--- config.mk ---
export PLATFORM = asap7
export DESIGN_NAME = ch_readout_sequencer
export DESIGN_NICKNAME = d
export VERILOG_FILES = /design/src/rtl/ch_readout_sequencer_pkg.sv /design/src/rtl/ch_readout_sequencer.sv
export SDC_FILE = /design/constraint.sdc
export NUM_CORES = 1
export LEC_CHECK = 0
export BUFFER_PORTS_ARGS = -buffer_cell BUFx3_ASAP7_75t_R
export CORE_ASPECT_RATIO = 1.1
export CORE_MARGIN = 1
export CORE_UTILIZATION = 40
export CORNER = BC
export CTS_CLUSTER_DIAMETER = 5
export DETAILED_ROUTE_END_ITERATION = 8
export PLACE_DENSITY = 0.69
export SETUP_SLACK_MARGIN = 10.0
export SKIP_CTS_REPAIR_TIMING = 1
export SYNTH_ARGS = -nofsm -noshare
export SYNTH_HDL_FRONTEND = slang
export SYNTH_SLANG_ARGS = --single-unit
--- constraint.sdc ---
# times in ps, capacitances in fF
create_clock -name CLK -period 770 [get_ports CLK]
set_input_delay 38.5 -clock CLK [delete_from_list [all_inputs] [get_ports CLK]]
set_output_delay 38.5 -clock CLK [all_outputs]
set_load 0.5 [all_outputs]
--- src/rtl/ch_readout_sequencer_pkg.sv ---
// Shared types for the chip readout sequencer: FSM state encoding and the
// fast-buffer clamp helper.
package ch_readout_sequencer_pkg;

  typedef enum logic [2:0] {
    RDSEQ_IDLE,
    RDSEQ_STOP,
    RDSEQ_SCAN,
    RDSEQ_SELECT,
    RDSEQ_HDR,
    RDSEQ_XFER,
    RDSEQ_DONE
  } rdseq_state_t;

  localparam int unsigned RDSEQ_MAX_BUFS = 4;

  function automatic logic [2:0] clamp_nbuf(input logic [2:0] cnt);
    return (cnt > 3'(RDSEQ_MAX_BUFS)) ? 3'(RDSEQ_MAX_BUFS) : cnt;
  endfunction

endpackage

--- src/rtl/ch_readout_sequencer.sv ---
// Chip-level readout scheduler: stops all channels, snapshots trigger counts and
// walks channels in order through the shared serializer. Option: PSEC_RDSEQ_HEADER_EN.
module ch_readout_sequencer
  import ch_readout_sequencer_pkg::*;
#(
  parameter int unsigned N_CH          = 8,
  parameter int unsigned WORDS_PER_BUF = 64,
  parameter int unsigned SETTLE_CYC    = 4,
  parameter int unsigned MAX_BUFS      = RDSEQ_MAX_BUFS
) (
  input  logic                      CLK,
  input  logic                      RSTB,
  input  logic                      readout_req,
  input  logic                      abort,
  input  logic [3*N_CH-1:0]         trigger_cnt_i,
  output logic                      inst_stop,
  output logic [N_CH-1:0]           inst_readout,
  output logic [1:0]                buf_sel,
  output logic [$clog2(N_CH)-1:0]   ch_idx,
  output logic                      word_req,
  input  logic                      word_ack,
  output logic                      busy,
`ifdef PSEC_RDSEQ_HEADER_EN
  output logic                      hdr_valid,
  output logic [$clog2(N_CH)+2:0]   hdr_data,
  input  logic                      hdr_ready,
`endif
  output logic                      done
);

  localparam int unsigned CW = $clog2(N_CH);
  localparam int unsigned WW = $clog2(WORDS_PER_BUF + 1);
  localparam int unsigned SW = $clog2(SETTLE_CYC + 1);

  localparam logic [CW-1:0] LAST_CH     = CW'(N_CH - 1);
  localparam logic [WW-1:0] WORDS       = WW'(WORDS_PER_BUF);
  localparam logic [WW-1:0] LAST_WORD   = WW'(WORDS_PER_BUF - 1);
  localparam logic [SW-1:0] SETTLE_LAST = SW'(SETTLE_CYC - 1);
  localparam logic [2:0]    MAX_NBUF    = 3'(MAX_BUFS);

  rdseq_state_t        state, state_d;
  logic [SW-1:0]       settle_q, settle_d;
  logic [CW-1:0]       ch_q, ch_d;
  logic [1:0]          buf_q, buf_d;
  logic [2:0]          nbuf_q, nbuf_d;
  logic [WW-1:0]       wcnt_q, wcnt_d;
  logic [3*N_CH-1:0]   snap_q, snap_d;

  logic [2:0] cur_cnt, pkg_nbuf, cur_nbuf;

  assign cur_cnt  = snap_q[3*int'(ch_q) +: 3];
  assign pkg_nbuf = clamp_nbuf(cur_cnt);
  assign cur_nbuf = (pkg_nbuf > MAX_NBUF) ? MAX_NBUF : pkg_nbuf;

  assign ch_idx  = ch_q;
  assign buf_sel = buf_q;

  always_ff @(posedge CLK or negedge RSTB) begin
    if (!RSTB) begin
      state    <= RDSEQ_IDLE;
      settle_q <= '0;
      ch_q     <= '0;
      buf_q    <= '0;
      nbuf_q   <= '0;
      wcnt_q   <= '0;
      snap_q   <= '0;
    end else begin
      state    <= state_d;
      settle_q <= settle_d;
      ch_q     <= ch_d;
      buf_q    <= buf_d;
      nbuf_q   <= nbuf_d;
      wcnt_q   <= wcnt_d;
      snap_q   <= snap_d;
    end
  end

  always_comb begin
    state_d      = state;
    settle_d     = settle_q;
    ch_d         = ch_q;
    buf_d        = buf_q;
    nbuf_d       = nbuf_q;
    wcnt_d       = wcnt_q;
    snap_d       = snap_q;
    inst_stop    = 1'b0;
    inst_readout = '0;
    word_req     = 1'b0;
    busy         = (state != RDSEQ_IDLE);
    done         = 1'b0;
`ifdef PSEC_RDSEQ_HEADER_EN
    hdr_valid    = 1'b0;
    hdr_data     = '0;
`endif

    case (state)
      RDSEQ_IDLE: begin
        if (readout_req && !abort) begin
          state_d  = RDSEQ_STOP;
          settle_d = '0;
        end
      end

      RDSEQ_STOP: begin
        inst_stop = 1'b1;
        if (settle_q == SETTLE_LAST) begin
          snap_d   = trigger_cnt_i;
          settle_d = '0;
          ch_d     = '0;
          state_d  = RDSEQ_SCAN;
        end else begin
          settle_d = settle_q + 1'b1;
        end
      end

      RDSEQ_SCAN: begin
        if (cur_cnt == 3'd0) begin
          if (ch_q == LAST_CH) state_d = RDSEQ_DONE;
          else                 ch_d    = ch_q + 1'b1;
        end else begin
          nbuf_d   = cur_nbuf;
          buf_d    = '0;
          wcnt_d   = '0;
          settle_d = '0;
          state_d  = RDSEQ_SELECT;
        end
      end

      RDSEQ_SELECT: begin
        inst_readout[ch_q] = 1'b1;
        if (settle_q == SETTLE_LAST) begin
          settle_d = '0;
`ifdef PSEC_RDSEQ_HEADER_EN
          state_d  = RDSEQ_HDR;
`else
          state_d  = RDSEQ_XFER;
`endif
        end else begin
          settle_d = settle_q + 1'b1;
        end
      end

`ifdef PSEC_RDSEQ_HEADER_EN
      RDSEQ_HDR: begin
        inst_readout[ch_q] = 1'b1;
        hdr_valid          = 1'b1;
        hdr_data           = {ch_q, cur_cnt};
        if (hdr_ready) state_d = RDSEQ_XFER;
      end
`endif

      RDSEQ_XFER: begin
        inst_readout[ch_q] = 1'b1;
        // wcnt_q == WORDS marks the single idle cycle between buffers of a channel
        if (wcnt_q == WORDS) begin
          wcnt_d = '0;
        end else begin
          word_req = 1'b1;
          if (word_ack) begin
            if (wcnt_q == LAST_WORD) begin
              if (({1'b0, buf_q} + 3'd1) < nbuf_q) begin
                buf_d  = buf_q + 1'b1;
                wcnt_d = WORDS;
              end else begin
                buf_d  = '0;
                wcnt_d = '0;
                if (ch_q == LAST_CH) begin
                  state_d = RDSEQ_DONE;
                end else begin
                  ch_d    = ch_q + 1'b1;
                  state_d = RDSEQ_SCAN;
                end
              end
            end else begin
              wcnt_d = wcnt_q + 1'b1;
            end
          end
        end
      end

      RDSEQ_DONE: begin
        done     = 1'b1;
        ch_d     = '0;
        buf_d    = '0;
        nbuf_d   = '0;
        wcnt_d   = '0;
        settle_d = '0;
        state_d  = RDSEQ_IDLE;
      end

      default: state_d = RDSEQ_IDLE;
    endcase

    if (abort && state != RDSEQ_IDLE) begin
      state_d  = RDSEQ_IDLE;
      settle_d = '0;
      ch_d     = '0;
      buf_d    = '0;
      nbuf_d   = '0;
      wcnt_d   = '0;
      snap_d   = '0;
    end
  end

endmodule

# Yosys cells after proc, flatten, opt, wreduce, memory -nomap -nowiden
# Index checks and enable logic that the tools add are counted.
# W data, S select, Z words.
# word_totals
reg_bits	45
wordCells	116
# classes
n_addsub	5
n_mul	1
n_lt_le_gt_ge	5
eq_ne	20
shift	1
mux	55
n_reduce_logical	22
# op_table
op	n
$mux W3	27
$mux W24	3
$mux W7	6
$ne A3 B3 Y1 const B	9
$pmux W3 S4	2
$shiftx A24 B6 Y3	1
$pmux W7 S3	1
$pmux W3 S5	1
$mux W2	6
$reduce_bool A5 Y1	2
$eq A3 B2 Y1 const B	3
$eq A3 B3 Y1 const B	3
$mux W8	1
$ne A4 B4 Y1 const B	2
$reduce_and A8 Y1	1
$add A7 B1 Y7 const B	1
$eq A7 B6 Y1 const B	1
$eq A7 B7 Y1 const B	1
$reduce_and A7 Y1	1
$add A3 B1 Y3 const B	2
$gt A3 B3 Y1 const B	2
$logic_not A3 Y1	2
$pmux W2 S3	1
$pmux W3 S2	1
other kinds (18)	29

# Depth between registers and ports, before layout
# Gate-level depths: netlist of the first run.
# depth
word_depth	9
ltp_mapped	9

# Worst setup path after synthesis of the first run
# No wires, ideal clock.
# synth_path
path_kind	reg2reg
start	register ch_q[0], in the netlist ch_idx[0]
end	register wcnt_q[2]
setup_ps	14.6
arrival_ps	237.7
required_time_ps	755.4
path_slack_ps	517.7
path_stages_with_launch	8
path_buffers	1
cell_sequence	DFFASRHQNx1 BUFx3 AO33x2 AO21x1 AOI211x1 OA31x2 AND5x1 AO21x2
# synth_via
elab_chain_cells	5
# synth_rtl
element	line_no	text
from (decl)	ch_readout_sequencer.sv:43	logic [CW-1:0] ch_q, ch_d;
from (signal assigned)	ch_readout_sequencer.sv:70	ch_q <= ch_d;
$mul A2 B3 Y5	ch_readout_sequencer.sv:51	assign cur_cnt = snap_q[3*int'(ch_q) +: 3];
$shiftx A24 B6 Y3	ch_readout_sequencer.sv:51	
$logic_not A3 Y1	ch_readout_sequencer.sv:117	if (cur_cnt == 3'd0) begin
$ne A3 B3 Y1 (no source line)	-	
$reduce_and A3 Y1 (no source line)	-	
to (signal assigned)	ch_readout_sequencer.sv:73	wcnt_q <= wcnt_d;
to (decl)	ch_readout_sequencer.sv:46	logic [WW-1:0] wcnt_q, wcnt_d;
# Every way passes these cells.
# A chain may end at the register's enable or synchronous reset.

# Final worst setup path of the first run
# layout_path
start	register ch_q[1], in the netlist ch_idx[1]
end	register state[1]
# layout_via
elab_chain_cells	6
word_cells_on_any_way	9
cone_classes	1 x mul; 2 x eq/ne; 1 x shift; 3 x mux; 2 x reduce/logical
# layout_rtl
element	line_no	text
$mul A2 B3 Y5	ch_readout_sequencer.sv:51	
$shiftx A24 B6 Y3	ch_readout_sequencer.sv:51	
$logic_not A3 Y1	ch_readout_sequencer.sv:117	
$mux W3	ch_readout_sequencer.sv:117	
$pmux W3 S5	ch_readout_sequencer.sv:96	case (state)
$mux W3	ch_readout_sequencer.sv:194	if (abort && state != RDSEQ_IDLE) begin
to (signal assigned)	ch_readout_sequencer.sv:68	state <= state_d;
to (decl)	ch_readout_sequencer.sv:41	rdseq_state_t state, state_d;
# Parallel ways exist; a longest one is shown, timed or not.

==> flow_results.org, run 1 <==
** Final layout
- Final net count :: 430
- Number of diodes :: 0
- Commonest cells after routing, fill and taps aside :: NAND2x1 (48), BUFx3 (46), DFFASRHQNx1 (45), TIEHIx1 (45), OA211x2 (35)
- Final Non-Filler Cells :: 482
- Count of filler cells inserted in the layout :: 570
- Commonest non-fill, non-tap cell in the layout :: NAND2x1
- Layout cell share with drive strength beyond 1 :: 35.8%
- Growth of design area from synthesis to finish :: 18.3%

** Synthesis
- Most common flop cell mapped by yosys :: DFFASRHQNx1
- Cells after Synth :: 322
- Distinct cells, synth :: 35
- Counting flops with an async set or reset pin after synthesis yields a share of 100%.
- Mapped Avg Cell Area :: 0.134 um2
- Summing every instance area after synthesis gives 43.1 um2.
- After synthesis, flip-flops and latches occupy 39.5% of the total area.
- Yosys warning total :: 1
- Number of flip-flops and latches in the synthesized netlist :: 45

** Place
- Before CTS, the worst setup slack after placement is 470 ps.
- The count of buffers added on input and output ports is 45.
- Gp weighted congestion :: 0.556
- After legalization and detailed placement, the total HPWL measured 655 um.
- In this run, placement finished with an instance count of 474.

** STA
- Highest attainable clock frequency :: 3260 MHz
- Final critical-path setup slack :: 463 ps
- After layout, the worst path uses 39.9% of the clock period.
- Worst slew pin tran :: 132 ps
- The routed design could run at a clock period as short as 307 ps.
- Setup violations remaining at the end of the flow were counted as 0.
- The final count of pins violating max slew is 0.
- Adding up every negative setup slack in the final design gives 0 ps.
- Max-Slew Margin vs Limit :: 58.7%
- Final hold violations :: 0
- Final Hold Slack :: 4.70 ps
- Setup repair after global routing missed its margin :: no
- Layout Skew :: 3.83 ps

** Floorplan
- The die covers 153 um2.
- For this design the top-level I/O count stands at 46.
- The floorplan has 40 rows.
- The initial utilization of the core area, before any placement, comes to 40.6%.
- The total area inside the core boundary comes to 106 um2.
- Measured along the y axis, the die boundary spans 12.9 um.
- Width of the die :: 11.9 um

** Routing
- After detailed routing, the number of vias per cell comes to 6.66.
- For this run, design rule violations remaining after detail routing come to 0.
- Average wire length per cell after detail routing :: 1.80 um
- Total routed wire length on the M2 layer :: 326 um
- 1st-iter DRT viols :: 91
- M4 layer wire length in the routed design :: 79 um
- Router iterations before antenna repair :: 3
- The detailed router placed 3211 vias in this run.
- Summed over all layers, the routed wires come to 869 um.
- Residual antenna-violating net count after detailed routing :: 0
- The routed design uses 449 um of M3 wire.

** Setup path
- Endpoint arrival time on the critical path :: 336 ps
- STA classifies the critical path endpoint as a flop.
- Maximum cell stage delay along the critical path :: 91 ps
- The critical path in this run is classified as flop to flop.
- The kind of cell with the highest combined delay along the critical path is flip-flops.
- Crit path launch type :: flop
- Cell depth of the worst flop-to-flop path :: 7
- For flop-to-flop paths, the worst setup slack is 463 ps.
- Together, buffers and inverters on the worst path number 1.
- Walking the worst path, the cells encountered are INVx2 > AND3x1 > AO21x1 > AOI211x1 > OR3x1 > OA211x2 > AOI21x1.
- STA puts the critical path data required time at 798 ps.
- Critical-path maximum fanout :: 20
- Crit-path slowest cell :: DFFASRHQNx1
- R2r startpoint :: ch_idx[1]$_DFFE_PN0P_
- End of the worst register-to-register path :: state[1]$_DFFE_PN0P_

** Clock tree
- Clock latency reported for the late side of the worst-skew pair :: 44 ps
- Counting the buffers created by CTS gives 5.
- Clock root cell :: BUFx4
- Number of H-tree levels :: 2
- TritonCTS Sinks :: 45
- TritonCTS built the clock tree.
- The clock passes through at most 2 buffers.
- After clock tree synthesis, the clock-pin slew on the worst setup and hold paths is 21 ps.

** GRT
- The via count of the first global-routing pass came to 2970.
- M2 track demand over resource in global routing :: 16.1%
- Global-route usage over all layers :: 7.09%
- Grt ovf :: 0
- Largest net degree at the start of global routing :: 49
- Global routing consumed, on the M3 layer, 14.5% of the routing resources.
- The first global-routing pass estimated 1410 um of wire.
- Global routing consumed, on the M4 layer, 2.61% of the routing resources.
- Busiest layer in global routing :: M2

** Hold path
- Path category of the worst min-delay check :: input port to asynchronous set/reset pin

** Pwr
- Dividing total power by cell area gives a power density of 7500 mW/mm2.
- Total leakage power :: 0.0271 uW
- Post-route total power :: 383 uW
- Max VDD drop :: 1.75 mV

** Run status
- The flow ran to the end, and the final reports show no timing, DRC or antenna violations.

** Run
- Max-capacitance violation count :: 0
worst reg2reg max path, stage by stage, from the launching register on:
cell and delay [ps]:
DFFASRHQNx1 91, INVx2 39, AND3x1 23, AO21x1 13, AOI211x1 36, OR3x1 48
OA211x2 32, AOI21x1 10
kinds of logic after synthesis:
kind of cell	Yosys count	share of synthesized area [%]
AND/OR/NAND/NOR	133	28.4
AO/OA/AOI/OAI	96	25.3
buffers and inverters	46	6.25
flip-flops	45	39.5
XOR/XNOR	1	0.372
other	1	0.101
power by group:
| group | total [uW] | switching, uW | internal, uW |
|---|---|---|---|
| sequential | 106 | 26.4 | 79.6 |
| clock | 63.5 | 28.8 | 34.7 |
| combinational | 213 | 105 | 108 |
area by class of cell:
class	instances	area (um2)	share of cell area (%)
Clock buffer	8	1.05	2.06
Tap cell	80	2.33	4.57
Timing Repair Buffer	46	4.02	7.89
Tie cell	45	1.97	3.86
Inverter	28	1.25	2.46
Multi-Input combinational cell	230	23.3	45.7
Sequential cell	45	17.1	33.4
sequential cells by signal, summed over array words and instances (netlist names):
register,cells
state,3
nbuf_q,3
buf_sel,2
snap_q,24
ch_idx,3
settle_q,3
wcnt_q,7
metrics by stage:
stage,instance area (um2),util [%]
after floorplan,45.1,-
after global placement,50.0,47.1
after detailed placement,50.0,47.1
after CTS,51.0,48.1
after global routing,51.0,48.1
final,51.0,48.1
Yosys cell counts, types with 5 or more instances:
cell / n / area share (%)
NAND2x1: 48 / 9.7
DFFASRHQNx1: 45 / 40
OA211x2: 35 / 9.5
INVx1: 26 / 2.6
AND2x2: 22 / 4.5
AO21x1: 20 / 4.1
AND3x1: 18 / 3.6
OA21x2: 18 / 4.3
BUFx2: 15 / 2.5
OR3x1: 13 / 2.6
NOR2x1: 9 / 1.8
OR2x2: 7 / 1.4
NOR3x1: 5 / 1.9
OAI21x1: 5 / 1.4
layer usage:
metal	up-vias	share of wire (%)
M3	174	52
M6	0	0
M5	0	1.6
M4	20	9.1
M7	-	0
M2	1773	38
M1	1244	-
how the worst max path moves through the flow:
stage                                from                    end  slack, ps  cells after the start
floorplan           ch_idx[0]$_DFFE_PN0P_  wcnt_q[2]$_DFFE_PN0P_        518                      7
global placement    ch_idx[1]$_DFFE_PN0P_  wcnt_q[2]$_DFFE_PN0P_        474                      7
detailed placement  ch_idx[1]$_DFFE_PN0P_  wcnt_q[2]$_DFFE_PN0P_        470                      7
CTS                 ch_idx[1]$_DFFE_PN0P_  wcnt_q[2]$_DFFE_PN0P_        466                      7
global route        ch_idx[1]$_DFFE_PN0P_   state[1]$_DFFE_PN0P_        454                      7
finish              ch_idx[1]$_DFFE_PN0P_   state[1]$_DFFE_PN0P_        463                      7
No activity file was read; power rests on OpenSTA's default activity.
==> run 2, diff against run 1 <==
--- a/config.mk
+++ b/config.mk
@@ -12,7 +12,7 @@
 export CORNER = BC
 export CTS_CLUSTER_DIAMETER = 5
 export DETAILED_ROUTE_END_ITERATION = 8
-export PLACE_DENSITY = 0.69
+export PLACE_DENSITY = 0.71
 export SETUP_SLACK_MARGIN = 10.0
 export SKIP_CTS_REPAIR_TIMING = 1
 export SYNTH_ARGS = -nofsm -noshare
==> constraint.sdc (replaced) <==
# times in ps, capacitances in fF
create_clock -name CLK -period 259 [get_ports CLK]
set_input_delay 12.95 -clock CLK [delete_from_list [all_inputs] [get_ports CLK]]
set_output_delay 12.95 -clock CLK [all_outputs]
set_load 0.5 [all_outputs]
==> run 2 against run 1 <==
Cell count rose by 16%. Fmax rose by 23%. Clock skew fell by 0.22 ps. Worst hold slack got worse by 3.8 ps.
==> flow_results.org, run 2 (synthesized netlist as in run 1, its figures left out) <==
** Run status
- Run status :: finished, final reports clean

** Clock tree
- Counting along the longest clock path gives a buffer depth of 2.
- Clock root cell :: BUFx4
- Number of H-tree levels :: 2
- Clock transition at the registers of the reported paths :: 20 ps
- TritonCTS created 5 clock buffers.
- The clock net in this run drives a total of 45 sinks.
- TritonCTS clock tree :: built
- The clock reaches the later pin of the worst-skew pair after 44 ps.

** Setup path
- STA classifies the critical path endpoint as a flop.
- In this design, the largest share of critical-path delay is due to compound AO/OA/AOI/OAI gates.
- Endpoint arrival time on the critical path :: 279 ps
- Required time at the endpoint of the critical path :: 290 ps
- Crit path launch type :: flop
- The startpoint identified for the worst register-to-register timing path is ch_idx[0]$_DFFE_PN0P_.
- In this run the critical register-to-register path is captured at wcnt_q[2]$_DFFE_PN0P_.
- Of all nets on the critical path, the largest fanout is 6.
- Maximum cell stage delay along the critical path :: 55 ps
- CP Launch Point :: ch_idx[0]$_DFFE_PN0P_
- CP Cell Sequence :: BUFx6f > AND2x4 > AO33x2 > AO21x1 > AOI211x1 > BUFx6f > OA31x2 > AND5x1 > AO21x2
- Capturing element of the worst setup path :: wcnt_q[2]$_DFFE_PN0P_
- CP bufs+invs :: 2
- Worst-case register-to-register setup slack :: 10 ps
- By startpoint and endpoint, the worst setup path is classified as flop to flop.
- Counting cells, the worst reg-to-reg path comes to 9.
- Crit-path slowest cell :: DFFASRHQNx1
- Logic depth of the worst setup path including buffers :: 9
- By instance count, the cell type seen most on the critical path is BUFx6f.

** GRT
- Global routing consumed, over all layers together, 7.59% of the routing resources.
- Grt ovf :: 0
- First-pass GRT wire length :: 1510 um
- Largest net degree at the start of global routing :: 46
- Via count of the first global-routing pass :: 3150

** STA
- Layout Skew :: 3.61 ps
- Measured against its own limit, the worst slew margin works out to 72.2%.
- Setup slack on the critical path of the routed design comes to 10.2 ps.
- The number of hold-slack violations in the final timing report was 0.
- The final count of pins violating max slew was 0.
- At the pin with the least slew margin, the transition time is 88.9 ps.
- Highest attainable clock frequency :: 4020 MHz
- Setup repair after global routing could not meet its margin everywhere.
- Setup TNS after final layout :: 0 ps
- Setup violations, final :: 0
- Dividing the final minimum period by the clock period gives 96.0%.
- Subtracting the final worst setup slack from the clock period gives 249 ps.

** Routing
- For this block, the via count after detailed routing is 3586.
- Before antenna repair, the detailed router went through 4 iterations.
- 1st-iter DRT viols :: 109
- Residual antenna-violating net count after detailed routing :: 0
- In the routed design, unresolved DRC markers number 0.
- The final layout contains routed wiring with a total length of 956 um.
- After detailed routing, the number of vias per cell comes to 6.43.
- After detailed routing, the average wire length per cell comes to 1.71 um.

** Pwr
- Pwr dens :: 21400 mW/mm2
- Overall power consumption after layout is estimated at 1220 uW.
- The analysis attributes to net switching a power of 504 uW.
- Summed over all cells, the static leakage comes to 0.0326 uW.
- Of the total power, combinational logic draws 64.4%.
- Clock group share of total power :: 12.7%
- Of the total power, the share spent switching nets is 41.3%.
- Cell-internal power :: 717 uW
- Of the total power, registers draw 22.9%.
- The worst-case IR drop observed on VDD is 5.87 mV.

** Final layout
- The finished cells cover 57.1 um2.
- Commonest non-fill, non-tap cell in the layout :: BUFx3
- 0 antenna diodes ended up in the layout.
- The filler cells instantiated in the layout total 539.
- Max FFs per register :: 24
- Compared with the post-synthesis result, the final layout area differs by 32.4%.
- Commonest cells after routing, fill and taps aside :: BUFx3 (65), BUFx2 (52), NAND2x1 (48)
- Final net count :: 506
- Largest registers :: snap_q (24), wcnt_q (7)
- snap_q holds more flip-flops than any other register.
- Cells with a size suffix above 1 make up 46.7% of the layout.

** Run
- Max-capacitance violation count :: 0

** Floorplan
- Row generation in the floorplan step produced 40 rows.
- In this run the horizontal extent of the chip is 11.9 um.
- Die H :: 12.9 um
- Standard cell core area :: 106 um2
- Floorplan die area :: 153 um2
- For this design the top-level I/O count stands at 46.
- For this configuration, the core starts out at a cell density of 40.6%.

** Place
- PortBufs :: 45
- Once detailed placement completed, the half-perimeter wirelength came to 710 um.
- Post-place instance area :: 51.6 um2
- At the end of routability-driven placement, the weighted congestion stood at 0.539.
- Dpl ws :: -5.11 ps

** Hold path
- Path category of the worst min-delay check :: input port to asynchronous set/reset pin
run 2: cell count changes in the layout (fill, tap and decap cells not counted), sizes merged:
cell  delta
INV      +1
BUF     +75
run 2: tightest hold or removal path: cells and delay by family:
family	cells	cell delay (ps)
buf+inv	3	56
run 2: cell type report:
type / instances / area (um2) / share of cell area [%]
tie: 45 / 1.97 / 3.45
clock inverter: 1 / 0.0729 / 0.128
inverter: 28 / 1.27 / 2.22
sequential: 45 / 17.1 / 29.9
timing repair buffer: 122 / 10.3 / 18.0
multi-input combinational: 230 / 23.4 / 40.9
clock buffer: 7 / 0.758 / 1.33
tap: 80 / 2.33 / 4.08
run 2: metal layers:
metal	global-route usage, %	vias to the layer above	routed length (um)
M1	-	1396	-
M2	17.1	1961	339
M3	16.0	209	515
M4	2.48	20	88
M5	1.30	0	13
M6	0	0	0
M7	0	-	0
run 2: worst min-delay path by stage:
stage | startpoint | endpoint | slack, ps | cells after the start
after floorplan | RSTB | buf_sel[0]$_DFFE_PN0P_ | -4 | 0
after global placement | RSTB | settle_q[2]$_DFFE_PN0P_ | 31 | 1
after detailed placement | RSTB | settle_q[1]$_DFFE_PN0P_ | 31 | 1
after CTS | RSTB | settle_q[1]$_DFFE_PN0P_ | -16 | 1
after global routing | word_ack | state[2]$_DFFE_PN0P_ | 2 | 4
final | RSTB | snap_q[14]$_DFFE_PN0P_ | 0.9 | 3
run 2: power by group through the flow:
stage	Sequential [uW]	Clock, uW	Combinational (uW)
2_1_floorplan	275	0	592
3_3_place_gp	292	0	695
3_5_place_dp	293	0	701
4_1_cts	287	158	704
5_1_grt	283	164	820
6_report	280	156	786
run 2: through the flow:
step                      cells  hold slack (ps)  utilization [%]
after floorplan             366            -3.95                -
after global placement      490             31.0             48.6
after detailed placement    490             30.5             48.6
after CTS                   498            -16.3             49.4
after global routing        558             1.98             53.8
final                       558            0.905             53.8
